--- config.mk ---
export PLATFORM = asap7
export DESIGN_NAME = vga_fb_arbiter
export DESIGN_NICKNAME = d
export VERILOG_FILES = /design/src/rtl/vga_fb_arbiter.sv
export SDC_FILE = /design/constraint.sdc
export NUM_CORES = 1
export LEC_CHECK = 0
export ABC_AREA = 1
export BUFFER_PORTS_ARGS = -buffer_cell BUFx2_ASAP7_75t_R
export CAP_MARGIN = 15
export CORE_MARGIN = 1.5
export CORE_UTILIZATION = 40
export CORNER = TC
export CTS_CLUSTER_SIZE = 40
export DETAILED_ROUTE_END_ITERATION = 6
export SKIP_LAST_GASP = 1
export SLEW_MARGIN = 20
export SYNTH_ARGS = -nofsm -noshare
export SYNTH_HDL_FRONTEND = slang
export SYNTH_SLANG_ARGS = --single-unit
--- constraint.sdc ---
# times in ps, capacitances in fF
create_clock -name clk -period 610 [get_ports clk]
set_input_delay 61 -clock clk [delete_from_list [all_inputs] [get_ports clk]]
set_output_delay 61 -clock clk [all_outputs]
set_load 1 [all_outputs]
--- src/rtl/vga_fb_arbiter.sv ---
// vga_fb_arbiter: single-port frame-buffer SRAM owner for the VGA path.
// Interleaves fixed-slot scan-out reads with client writes and a clear engine.
//
// Ports:
//   clk, rst_n                        pixel clock, async active-low reset
//   x_pos, y_pos, display_enable      timing generator position and active-video flag
//   pixel_out                         RGB332 pixel, lags x_pos by RD_LAT+2 cycles
//   wr_req/wr_addr/wr_data            client write request (held until wr_ack)
//   wr_ack, wr_err                    request consumed / address out of range
//   clear_req, clear_color            start a whole-buffer fill
//   clear_busy                        fill in progress
//   mem_addr/mem_wdata/mem_rdata      SRAM address and data buses
//   mem_we/mem_re/mem_ce              SRAM strobes (registered)

module vga_fb_arbiter #(
    parameter int FB_W   = 320,
    parameter int FB_H   = 240,
    parameter int RD_LAT = 1
) (
    input  logic        clk,
    input  logic        rst_n,
    input  logic [9:0]  x_pos,
    input  logic [9:0]  y_pos,
    input  logic        display_enable,
    output logic [7:0]  pixel_out,
    input  logic        wr_req,
    input  logic [17:0] wr_addr,
    input  logic [7:0]  wr_data,
    output logic        wr_ack,
    output logic        wr_err,
    input  logic        clear_req,
    input  logic [7:0]  clear_color,
    output logic        clear_busy,
    output logic [17:0] mem_addr,
    output logic [7:0]  mem_wdata,
    input  logic [7:0]  mem_rdata,
    output logic        mem_we,
    output logic        mem_re,
    output logic        mem_ce
);

    localparam int FB_N = FB_W * FB_H;

    typedef enum logic {
        S_IDLE,
        S_CLEAR
    } state_t;

    state_t r_state;
    state_t w_next;

    logic [17:0]       r_cnt;
    logic [7:0]        r_color;
    logic [17:0]       r_addr;
    logic [7:0]        r_wdata;
    logic              r_we;
    logic              r_re;
    logic [RD_LAT-1:0] r_vld;
    logic [RD_LAT+1:0] r_de;
    logic [7:0]        r_cap;

    logic              w_scan;
    logic              w_free;
    logic              w_last;
    logic              w_oob;
    logic              w_clr_go;
    logic              w_cli_go;
    logic              w_cli_wr;
    logic [17:0]       w_scan_addr;
    logic              w_unused;

    assign w_unused    = y_pos[0];
    assign w_scan      = display_enable & ~x_pos[0];
    assign w_free      = ~w_scan;
    assign w_last      = (r_cnt == 18'(FB_N - 1));
    assign w_oob       = (wr_addr >= 18'(FB_N));
    assign w_scan_addr = 18'(y_pos[9:1]) * 18'(FB_W) + 18'(x_pos[9:1]);

    always_ff @(posedge clk or negedge rst_n) begin
        if (!rst_n) r_state <= S_IDLE;
        else        r_state <= w_next;
    end

    always_comb begin
        w_next = r_state;
        unique case (r_state)
            S_IDLE:  if (clear_req)         w_next = S_CLEAR;
            S_CLEAR: if (w_free && w_last)  w_next = S_IDLE;
            default:                        w_next = S_IDLE;
        endcase
    end

    always_comb begin
        w_clr_go = 1'b0;
        w_cli_go = 1'b0;
        unique case (r_state)
            S_IDLE:  w_cli_go = w_free & wr_req;
            S_CLEAR: w_clr_go = w_free;
            default: ;
        endcase
    end

    // Acks are combinational in the free slot; the write lands on the
    // SRAM port the following cycle. Held off while reset is asserted.
    assign wr_ack     = rst_n & w_cli_go;
    assign wr_err     = wr_ack & w_oob;
    assign w_cli_wr   = w_cli_go & ~w_oob;
    assign clear_busy = (r_state == S_CLEAR);

    always_ff @(posedge clk or negedge rst_n) begin
        if (!rst_n) begin
            r_cnt   <= '0;
            r_color <= '0;
        end else if (r_state == S_IDLE && clear_req) begin
            r_cnt   <= '0;
            r_color <= clear_color;
        end else if (w_clr_go) begin
            r_cnt   <= r_cnt + 18'd1;
        end
    end

    always_ff @(posedge clk or negedge rst_n) begin
        if (!rst_n) begin
            r_addr  <= '0;
            r_wdata <= '0;
            r_we    <= 1'b0;
            r_re    <= 1'b0;
        end else begin
            r_re <= w_scan;
            r_we <= w_clr_go | w_cli_wr;
            unique case (1'b1)
                w_scan:   r_addr <= w_scan_addr;
                w_clr_go: begin
                    r_addr  <= r_cnt;
                    r_wdata <= r_color;
                end
                w_cli_wr: begin
                    r_addr  <= wr_addr;
                    r_wdata <= wr_data;
                end
                default: ;
            endcase
        end
    end

    assign mem_addr  = r_addr;
    assign mem_wdata = r_wdata;
    assign mem_we    = r_we;
    assign mem_re    = r_re;
    assign mem_ce    = r_we | r_re;

    // Read data is valid RD_LAT cycles after mem_re; the capture register
    // then holds it until the next scan read, giving the 2x horizontal repeat.
    always_ff @(posedge clk or negedge rst_n) begin
        if (!rst_n) begin
            r_vld <= '0;
            r_de  <= '0;
            r_cap <= '0;
        end else begin
            r_vld[0] <= r_re;
            for (int i = 1; i < RD_LAT; i++) r_vld[i] <= r_vld[i-1];
            r_de[0] <= display_enable;
            for (int i = 1; i < RD_LAT + 2; i++) r_de[i] <= r_de[i-1];
            if (r_vld[RD_LAT-1]) r_cap <= mem_rdata;
        end
    end

    assign pixel_out = r_de[RD_LAT+1] ? r_cap : 8'h00;

endmodule

**After elaboration in Yosys (flattened, before gate mapping)**

Index checks and enable logic that the tools add are counted.

- Register bits after elaboration: 67
- Output and inout port bits: 40

- Add/subtract/negate cells: 2
- $mul: 1
- Magnitude comparators: 1
- Equal/unequal tests: 1
- Multiplexer cells: 10
- Bitwise operators: 11
- Reductions and logical operators: 5

Operators with widths:

| operator | count |
|---|---|
| $pmux 18 s3 | 1 |
| $mux 18 | 2 |
| $add 18x1->18 const B | 1 |
| $add 18x9->18 | 1 |
| $eq 18x17->1 const B | 1 |
| $ge 18x17->1 const B | 1 |
| $pmux 8 s2 | 1 |
| $mul 9x3->12 const B | 1 |
| $mux 8 | 1 |
| $and 1x1->1 | 5 |
| $mux 1 | 4 |
| $not 1->1 | 4 |
| $reduce_bool 2->1 | 2 |
| $reduce_bool 3->1 | 1 |
| $logic_and 1x1->1 | 2 |
| $or 1x1->1 | 2 |
| $pmux 1 s2 | 1 |

**Logic depth before layout (Yosys ltp)**

Gate-level depths: netlist (run 1).

- Depth in word-level cells: 7
- Depth in mapped cells: 15

**Least setup slack after synthesis (run 1)**

No wires, ideal clock.

- Kind: input to register
- From: input port y_pos[7]
- To: register r_addr[14] (netlist: mem_addr[14])
- Library setup time: 21.1 ps
- Arrival time: 378.1 ps
- Required time: 588.9 ps
- Path slack: 210.8 ps
- Cell stages on the path: 11
- Cells stage by stage: BUFx6f -> AND2x2 -> FAx1 -> AOI21x1 -> INVx1 -> OAI21x1 -> XNOR2x2 -> NAND2x1 -> AND3x1 -> OAI21x1 -> NAND2x2

- Cells in the longest elaborated chain, start to end: 3

Ends and longest elaborated chain:

| element | line | RTL |
|---|---|---|
| start, declared | 23 | `input logic [9:0] y_pos,` |
| $mul 9x3->12 | 77 | `assign w_scan_addr = 18'(y_pos[9:1]) * 18'(FB_W) + 18'(x_pos[9:1]);` |
| $add 18x9->18 | 77 |  |
| $pmux 18 s3 | 131 | `unique case (1'b1)` |
| end signal, assigned | 132 | `w_scan: r_addr <= w_scan_addr;` |
| end signal, assigned | 134 | `r_addr <= r_cnt;` |
| end signal, assigned | 138 | `r_addr <= wr_addr;` |
| end, declared | 54 | `logic [17:0] r_addr;` |

Every way passes these cells.
A chain may end at the register's enable or synchronous reset.

**Final worst setup path (run 1)**

- From: register r_state (netlist: clear_busy)
- To: register r_addr[17] (netlist: mem_addr[17])

- Cells in the longest elaborated chain, start to end: 3
- Elaborated cells between the ends (all ways): 5
- Those cells by class: 3 x mux; 1 x bitwise; 1 x reduce/logical

Ends and longest elaborated chain:

| element | line | RTL |
|---|---|---|
| start, declared | 49 | `state_t r_state;` |
| start signal, assigned | 81 | `else r_state <= w_next;` |
| $mux 1 | 96 | `unique case (r_state)` |
| $and 1x1->1 | 107 | `assign w_cli_wr = w_cli_go & ~w_oob;` |
| $pmux 18 s3 or $reduce_bool 3->1 (tied branches) | - |  |

Parallel ways exist; a longest one is shown, timed or not.

==> results of run 1 <==
-- area by class of cell --
class,instances,area [um2],share of cell area
Clock buffer,11,1.20,0.0152
Clock inverter,5,0.437,0.00556
Inverter,87,3.86,0.0491
Multi-Input combinational cell,308,34.2,0.435
Sequential cell,67,25.4,0.323
Tap cell,92,2.68,0.0341
Tie cell,67,2.93,0.0373
Timing Repair Buffer,108,7.90,0.100
-- power groups by stage --
stage | combinational [mW] | sequential [mW] | clock [mW]
2_1_floorplan | 0.121 | 0.158 | 0
5_1_grt | 0.168 | 0.160 | 0.0957
3_5_place_dp | 0.159 | 0.162 | 0
4_1_cts | 0.160 | 0.159 | 0.0906
3_3_place_gp | 0.158 | 0.162 | 0
6_report | 0.158 | 0.158 | 0.0892
-- path summary, 6_finish.rpt --
check                                     from           end  slack, ps  cells after the start
worst max-delay path                clear_busy  mem_addr[17]        101                      8
worst min-delay path            display_enable       r_de[0]         17                      2
worst max register to register      clear_busy  mem_addr[17]        101                      8
worst min register to register         r_de[1]       r_de[2]         45                      1
max in group asynchronous                rst_n      r_cap[2]        508                      2
min in group asynchronous                rst_n    r_color[7]         45                      2
-- stage by stage --
| step | util | power, mW | hold WS, ps | cell area [um2] | setup slack, ps |
|---|---|---|---|---|---|
| floorplan | - | 0.279 | 39.8 | 68.4 | 211 |
| global placement | 0.486 | 0.320 | 47.7 | 76.9 | 105 |
| detailed placement | 0.486 | 0.321 | 48.1 | 76.9 | 100 |
| CTS | 0.497 | 0.409 | 14.5 | 78.6 | 100 |
| global route | 0.497 | 0.424 | 11.8 | 78.6 | 72.0 |
| finish | 0.497 | 0.406 | 16.7 | 78.6 | 101 |
-- registers in the layout, summed over array words and instances (netlist names) --
name        flops
r_cnt          18
mem_addr       18
mem_wdata       8
mem_re          1
clear_busy      1
r_de            3
r_cap           8
mem_we          1
r_vld           1
r_color         8
-- kinds of logic after synthesis --
group | after synthesis | share of synthesized area
adder cells (fa/ha/maj) | 5 | 0.0145
flip-flops | 67 | 0.388
other | 1 | 0.000668
XOR/XNOR | 25 | 0.0623
buffers and inverters | 110 | 0.0892
AO/OA/AOI/OAI | 112 | 0.199
AND/OR/NAND/NOR | 166 | 0.247
-- metal layers --
metal  global-route usage  vias up
M1                      -     1826
M2                  0.173     2690
M3                  0.136      251
M4                 0.0212       54
M5                 0.0241        0
M6                      0        0
M7                      0        -
-- worst max-delay path, cell delays in order, from the launching register on --
cell	delay [ps]
DFFASRHQNx1	100
OA211x2	89
AND2x2	54
NOR2x2	62
INVx3	27
NOR2x2	55
INVx2	50
OA21x2	33
AOI21x1	12
-- layout by cell type (no fill, tap or decap), types with 5 or more instances in the layout --
| cell | synthesis | layout |
|---|---|---|
| AO221x1 | 13 | 13 |
| BUFx4 | 0 | 9 |
| NAND2x1 | 38 | 38 |
| AO21x1 | 32 | 32 |
| NOR2x1 | 31 | 31 |
| OR3x1 | 7 | 7 |
| DFFASRHQNx1 | 67 | 67 |
| INVx1 | 84 | 84 |
| AND2x2 | 30 | 30 |
| TIEHIx1 | 1 | 67 |
| NAND2x2 | 8 | 8 |
| AOI22x1 | 5 | 5 |
| XOR2x2 | 14 | 14 |
| BUFx2 | 16 | 107 |
| NAND3x1 | 5 | 5 |
| NOR2x2 | 5 | 5 |
| OAI21x1 | 15 | 15 |
| OA21x2 | 12 | 12 |
| XNOR2x2 | 6 | 6 |
| AOI21x1 | 17 | 17 |
| AND3x1 | 33 | 33 |
| AO32x1 | 6 | 6 |
==> results.tsv, run 1 <==
stage	metric	value	unit
final_layout	n_diodes	0	
placement	Placer Congestion	0.543	
sta	final-report setup violation count	0	
sta	FMAX	1.96	GHz
final_layout	share of layout cells above drive strength 1	0.317	
die	initial cell density of the core	0.414	
sta	setup total negative slack	0	ps
sta	Slew Viols, Final	0	
clocking	CTS Root Cell	BUFx4	
clocking	Worst-path clk slew	23	ps
synthesis	ys flop type	DFFASRHQNx1	
drt	DR DRC count	0	
critical_path	Req. time, crit path	655	ps
clocking	CTS tree	built	
sta	Setup Skew	3.69	ps
synthesis	Synth top cells by count	INVx1 (84), DFFASRHQNx1 (67), NAND2x1 (38), AND3x1 (33), AO21x1 (32)	
global_routing	Tot GR Track Use	0.0722	
clocking	Post-CTS Setup Inserts	0	
synthesis	most numerous cell in the Yosys netlist	INVx1	
global_routing	first-pass GRT wire length	2300	um
critical_path	CP startpoint kind	flip-flop	
critical_path	Crit Path Max Fanout	24	
drt	via count	4821	
synthesis	yosys warns	1	
synthesis	Synth Instances	486	
power	Cell Pwr Density	5160	nW/um2
drt	routed len/inst	1.98	um
global_routing	gr ovfl total	0	
placement	Final HPWL DP	1140	um
synthesis	ys async rst share	1.00	
placement	IO Port Bufs	105	
final_layout	layout overhead on the synthesized area	20.0	%
global_routing	largest net degree at the start of global routing	68	
synthesis	mean post-synth cell area	0.135	um2
power	clock power share	0.220	
drt	DR iter-0 viols	163	
job	Max Cap Viol	0	
drt	uppermost layer routed	M5	
synthesis	Synth cell types	40	
final_layout	FILL cells	865	
power	combinational power share	0.390	
drt	vias per inst	6.47	
critical_path	crit end category	flip-flop	
die	Die W	15.8	um
drt	drt first pass iters	4	
min_path	HP Class	input pin to flip-flop	
clocking	H-tree depth	3	
die	site row count	46	
clocking	Hold-fix buffers, CTS	1	
drt	WL M2	604	um
sta	minimum clock period	509	ps
final_layout	non-filler cells in the finished layout	745	
die	Die Ht	15.8	um
synthesis	Synth area leaders	DFFASRHQNx1 (39%), INVx1 (5.6%), NAND2x1 (5.1%), AND3x1 (4.4%), AO21x1 (4.3%)	
synthesis	top cell type by total area after synthesis	DFFASRHQNx1	
synthesis	Synth Register Bits	67	
power	P_int	256	uW
clocking	Num CTS Buffers	9	
clocking	cts repair resizes	0	
sta	Slew HR	0.304	
die	I/O pins	107	
sta	RSZ-0062 raised after global routing	false	
critical_path	Worst EP arrival	554	ps
synthesis	Post-Syn Area	65.5	um2
placement	Placed Instances	728	
drt	Total Wirelength	1480	um
drt	Detail Route Antenna Nets	0	
die	die area	250	um2
final_layout	Final nets	719	
sta	Final period util	0.835	
power	Net Switching	150	uW
die	Core ar.	158	um2
power	Net Sw Frac	0.369	
drt	M4 WL	130	um
drt	M3 wire len	676	um
sta	final hold vios	0	
synthesis	sequential share of the synthesized area	0.388	
power	sequential power share	0.390	
clocking	CTS Sinks	67	
sta	Least-Margin Pin Slew	223	ps
clocking	Clock Latency Late Sink	63	ps
status	status	finished, final reports clean	
power	VDD IR max	1180	uV
synthesis	top cell type's share of synthesized area	0.388	
critical_path	WS Path Type	flip-flop to flip-flop	
global_routing	vias in the first global route	4519	
clocking	Max clock buf depth	2	
power	Leak	51.4	nW
Power figures use the tool's default switching activity.
==> run 2: changes to the inputs <==
==> constraint.sdc (replaced) <==
# times in ps, capacitances in fF
create_clock -name clk -period 515 [get_ports clk]
set_input_delay 51.5 -clock clk [delete_from_list [all_inputs] [get_ports clk]]
set_output_delay 51.5 -clock clk [all_outputs]
set_load 1 [all_outputs]
==> run 2 against run 1 <==
Effect of this change: non-clock buffer count increased by 5; first-iteration DRC count is 34% lower; critical path depth is the same; sequential power rose by 18%; critical path type unchanged; critical endpoint unchanged.
==> results.tsv, run 2 (synthesis gave the netlist of run 1 again) <==
stage	metric	value	unit
min_path	HP Class	input pin to async pin	
clocking	Max clock buf depth	2	
power	P_int	305	uW
clocking	CTS Sinks	67	
power	Cell Pwr Density	6090	nW/um2
global_routing	gr ovfl total	0	
sta	final hold vios	0	
power	Net Sw Frac	0.369	
placement	Final HPWL DP	1160	um
die	initial cell density of the core	0.414	
die	Die W	15.8	um
clocking	H-tree depth	3	
placement	Placer Congestion	0.545	
power	VDD IR max	2220	uV
power	sequential power share	0.387	
sta	Setup Skew	3.55	ps
power	combinational power share	0.395	
critical_path	CP startpoint kind	flip-flop	
global_routing	vias in the first global route	4587	
drt	via count	4848	
clocking	Num CTS Buffers	9	
die	I/O pins	107	
final_layout	commonest non-fill, non-tap cell in the layout	BUFx2	
die	die area	250	um2
drt	DR DRC count	0	
sta	Least-Margin Pin Slew	150	ps
sta	Slew Viols, Final	0	
clocking	CTS Root Cell	BUFx4	
final_layout	layout overhead on the synthesized area	21.3	%
power	Leak	52.6	nW
clocking	Clock Latency Late Sink	63	ps
final_layout	Final nets	724	
global_routing	Tot GR Track Use	0.0738	
status	status	finished, final reports clean	
drt	Total Wirelength	1490	um
die	site row count	46	
critical_path	WS Path Type	flip-flop to flip-flop	
sta	Worst Slack Setup Final	62.5	ps
clocking	CTS tree	built	
drt	drt first pass iters	3	
drt	routed len/inst	1.98	um
placement	Post-DP Area	77.1	um2
placement	dpl ws	48.8	ps
sta	Slew HR	0.532	
critical_path	Req. time, crit path	561	ps
global_routing	first-pass GRT wire length	2350	um
die	Die Ht	15.8	um
critical_path	Worst EP arrival	498	ps
final_layout	share of layout cells above drive strength 1	0.322	
critical_path	crit end category	flip-flop	
global_routing	largest net degree at the start of global routing	68	
sta	setup total negative slack	0	ps
drt	vias per inst	6.46	
job	Max Cap Viol	0	
clocking	Worst-path clk slew	22	ps
sta	Final period util	0.879	
sta	FMAX	2.21	GHz
final_layout	most frequent cells in the layout	BUFx2 (108), INVx1 (84), DFFASRHQNx1 (67), TIEHIx1 (67), NAND2x1 (38)	
placement	IO Port Bufs	105	
critical_path	Crit Path Max Fanout	24	
drt	DR iter-0 viols	108	
final_layout	n_diodes	0	
sta	minimum clock period	453	ps
power	clock power share	0.218	
final_layout	FILL cells	927	
sta	RSZ-0062 raised after global routing	false	
power	Net Switching	179	uW
final_layout	fin area	79.5	um2
sta	final-report setup violation count	0	
sta	hold slack	2.37	ps
drt	Detail Route Antenna Nets	0	
die	Core ar.	158	um2
## run 2: cell type report
| type | instances | area, um2 | share of cell area |
|---|---|---|---|
| multi-input cells | 308 | 34.2 | 0.431 |
| repair buffers | 113 | 8.73 | 0.110 |
| well taps | 92 | 2.68 | 0.0338 |
| clock inverters | 5 | 0.437 | 0.00550 |
| tie cells | 67 | 2.93 | 0.0369 |
| clock buffers | 11 | 1.20 | 0.0150 |
| flip-flops and latches | 67 | 25.4 | 0.320 |
| inverters | 87 | 3.86 | 0.0486 |
## run 2: routing by layer
| layer | routed length (um) | GRT usage |
|---|---|---|
| M7 | 0 | 0 |
| M6 | 0 | 0 |
| M5 | 59 | 0.0195 |
| M4 | 151 | 0.0293 |
| M3 | 667 | 0.137 |
| M2 | 606 | 0.176 |
## run 2: worst paths after layout
path	start	end	slack (ps)	cells after the start
min reg2reg	r_de[1]	r_de[2]	43	1
min in group clk	clear_color[7]	r_color[7]	7	2
min	rst_n	r_cnt[15]	2	2
max in group asynchronous	rst_n	mem_we	417	4
max reg2reg	clear_busy	mem_addr[17]	62	8
max	clear_busy	mem_addr[17]	62	8
## run 2: through the flow
stage / instances / utilization / power (mW)
after floorplan: 552 / - / 0.331
final: 750 / 0.502 / 0.484
after detailed placement: 730 / 0.487 / 0.382
after global routing: 750 / 0.502 / 0.504
after global placement: 730 / 0.487 / 0.380
after CTS: 747 / 0.498 / 0.486
## run 2: power groups by stage
stage | clock network (mW) | logic, mW | registers, mW
floorplan | 0 | 0.144 | 0.187
global placement | 0 | 0.189 | 0.191
detailed placement | 0 | 0.191 | 0.191
CTS | 0.107 | 0.192 | 0.187
global route | 0.112 | 0.203 | 0.189
finish | 0.106 | 0.191 | 0.187
## run 2: repair_timing
action / CTS / global route
setup buffers: 0 / 0
hold buffers: 1 / 1
resized for setup: 0 / 0
hold endpoints to repair: 1 / 1
## run 2: worst max-delay path, cell delays in order (launching register included)
cell	delay, ps
DFFASRHQNx1	64
OA211x2	69
AND2x2	55
NOR2x2	60
INVx3	27
NOR2x2	55
INVx2	49
OA21x2	33
AOI21x1	11
==> run 3: changes to the inputs <==
--- a/config.mk
+++ b/config.mk
@@ -9,10 +9,11 @@
 export BUFFER_PORTS_ARGS = -buffer_cell BUFx2_ASAP7_75t_R
 export CAP_MARGIN = 15
 export CORE_MARGIN = 1.5
-export CORE_UTILIZATION = 40
+export CORE_UTILIZATION = 55
 export CORNER = TC
 export CTS_CLUSTER_SIZE = 40
 export DETAILED_ROUTE_END_ITERATION = 6
+export PLACE_DENSITY = 0.81
 export SKIP_LAST_GASP = 1
 export SLEW_MARGIN = 20
 export SYNTH_ARGS = -nofsm -noshare
==> run 3 against run 2 <==
Effect of this change: sequential power hardly changed; register-to-register slack better by 53 ps; clock power hardly changed; largest power group unchanged.
==> results.tsv, run 3 (synthesis gave the netlist of run 1 again) <==
stage	metric	value	unit
status	status	finished, final reports clean	
global_routing	vias in the first global route	4622	
sta	RSZ-0062 raised after global routing	false	
global_routing	largest net degree at the start of global routing	68	
placement	dpl ws	78.1	ps
placement	Placer Congestion	0.562	
critical_path	Largest stage delay, worst path	62	ps
critical_path	WS Path Type	flip-flop to flip-flop	
critical_path	Req. time, crit path	560	ps
critical_path	Worst EP arrival	445	ps
sta	final hold vios	0	
clocking	Clock Latency Late Sink	63	ps
die	I/O pins	107	
clocking	H-tree depth	3	
drt	DR iter-0 viols	131	
power	P_int	304	uW
sta	Least-Margin Pin Slew	199	ps
clocking	Post-CTS Setup Inserts	0	
final_layout	layout overhead on the synthesized area	20.3	%
clocking	Max clock buf depth	2	
final_layout	n_diodes	0	
final_layout	final core utilization	0.690	
final_layout	fin area	78.8	um2
critical_path	Worst Setup SP	clear_busy	
sta	Final period util	0.775	
global_routing	first-pass GRT wire length	2240	um
power	sequential power share	0.385	
critical_path	reg-to-reg startpoint	clear_busy	
clocking	CTS tree	built	
final_layout	FILL cells	635	
critical_path	CP startpoint kind	flip-flop	
final_layout	most frequent cells in the layout	BUFx2 (106), INVx1 (84), DFFASRHQNx1 (67), TIEHIx1 (67), NAND2x1 (38)	
drt	Total Wirelength	1390	um
critical_path	Crit Path Max Fanout	24	
final_layout	Final nets	722	
power	clock power share	0.225	
drt	via count	4912	
min_path	Hold EP	r_de[0]	
die	Core ar.	114	um2
global_routing	gr ovfl total	0	
sta	Slew Viols, Final	0	
job	Max Cap Viol	0	
critical_path	crit-path most repeated cell	NOR2x2	
critical_path	crit end category	flip-flop	
critical_path	flop2flop setup slack	116	ps
placement	Final HPWL DP	1080	um
die	site row count	39	
placement	Placed Instances	717	
placement	IO Port Bufs	105	
final_layout	share of layout cells above drive strength 1	0.320	
drt	vias per inst	6.69	
final_layout	Multi-input gate area	34.2	um2
clocking	Hold-fix buffers, CTS	1	
min_path	HP Class	input pin to flip-flop	
min_path	hold path cells	2	
power	Net Sw Frac	0.374	
sta	Slew HR	0.379	
final_layout	sequential cell area	25.4	um2
clocking	cts repair resizes	0	
power	total power	486	uW
die	die area	194	um2
drt	drt first pass iters	4	
sta	final-report setup violation count	0	
power	combinational power share	0.389	
sta	Setup Skew	3.90	ps
die	initial cell density of the core	0.573	
critical_path	Reg2Reg Depth	9	
sta	setup total negative slack	0	ps
power	Leak	52.0	nW
sta	FMAX	2.51	GHz
drt	routed len/inst	1.89	um
clocking	CTS Sinks	67	
clocking	CTS Root Cell	BUFx4	
sta	minimum clock period	399	ps
global_routing	Tot GR Track Use	0.0869	
critical_path	worst-path cell chain	BUFx3, NOR2x1, BUFx6f, NOR2x2, INVx3, NOR2x2, INVx2, OAI21x1, NAND2x2	
die	Die Ht	13.9	um
drt	Detail Route Antenna Nets	0	
power	Cell Pwr Density	6160	nW/um2
final_layout	commonest non-fill, non-tap cell in the layout	BUFx2	
placement	Post-DP Area	76.9	um2
drt	DR DRC count	0	
power	VDD IR max	2890	uV
clocking	Num CTS Buffers	9	
min_path	Min-Delay Startpoint	display_enable	
clocking	Worst-path clk slew	26	ps
sta	hold slack	5.07	ps
power	Net Switching	182	uW
die	Die W	13.9	um
final_layout	non-filler cells in the finished layout	734	
sta	Worst Slack Setup Final	116	ps
critical_path	Crit Reg-Reg Endpoint	mem_addr[14]	
critical_path	Crit-path slowest cell	DFFASRHQNx1	
## run 3: final cells by class
| class | count | area share |
|---|---|---|
| flip-flops and latches | 67 | 0.322 |
| tie cells | 67 | 0.0372 |
| repair buffers | 111 | 0.104 |
| clock inverters | 6 | 0.00980 |
| inverters | 87 | 0.0490 |
| well taps | 78 | 0.0289 |
| clock buffers | 10 | 0.0142 |
| multi-input cells | 308 | 0.434 |
## run 3: how the worst max path moves through the flow
stage,to,slack [ps],depth (start not counted)
6_report,mem_addr[14],116,9
5_1_grt,mem_addr[14],103,9
4_1_cts,mem_addr[14],121,9
3_5_place_dp,mem_addr[14],78,11
3_3_place_gp,mem_addr[14],84,11
2_1_floorplan,mem_addr[14],125,11
## run 3: layer usage
metal | track usage | wire [um]
M7 | 0 | 0
M6 | 0 | 0
M5 | 0.0275 | 61
M4 | 0.0254 | 163
M3 | 0.169 | 657
M2 | 0.204 | 504
## run 3: power groups by stage
stage          clock network, mW  logic (mW)  registers [mW]
2_1_floorplan                  0       0.144           0.187
3_3_place_gp                   0       0.186           0.190
3_5_place_dp                   0       0.189           0.191
4_1_cts                    0.110       0.190           0.187
5_1_grt                    0.115       0.200           0.189
6_report                   0.109       0.189           0.187
## run 3: worst max-delay path, delay by kind of cell (launching register included)
family,cells,cell delay [ps]
compound gates,1,27
flops,1,62
simple gates,4,135
buf+inv,4,149
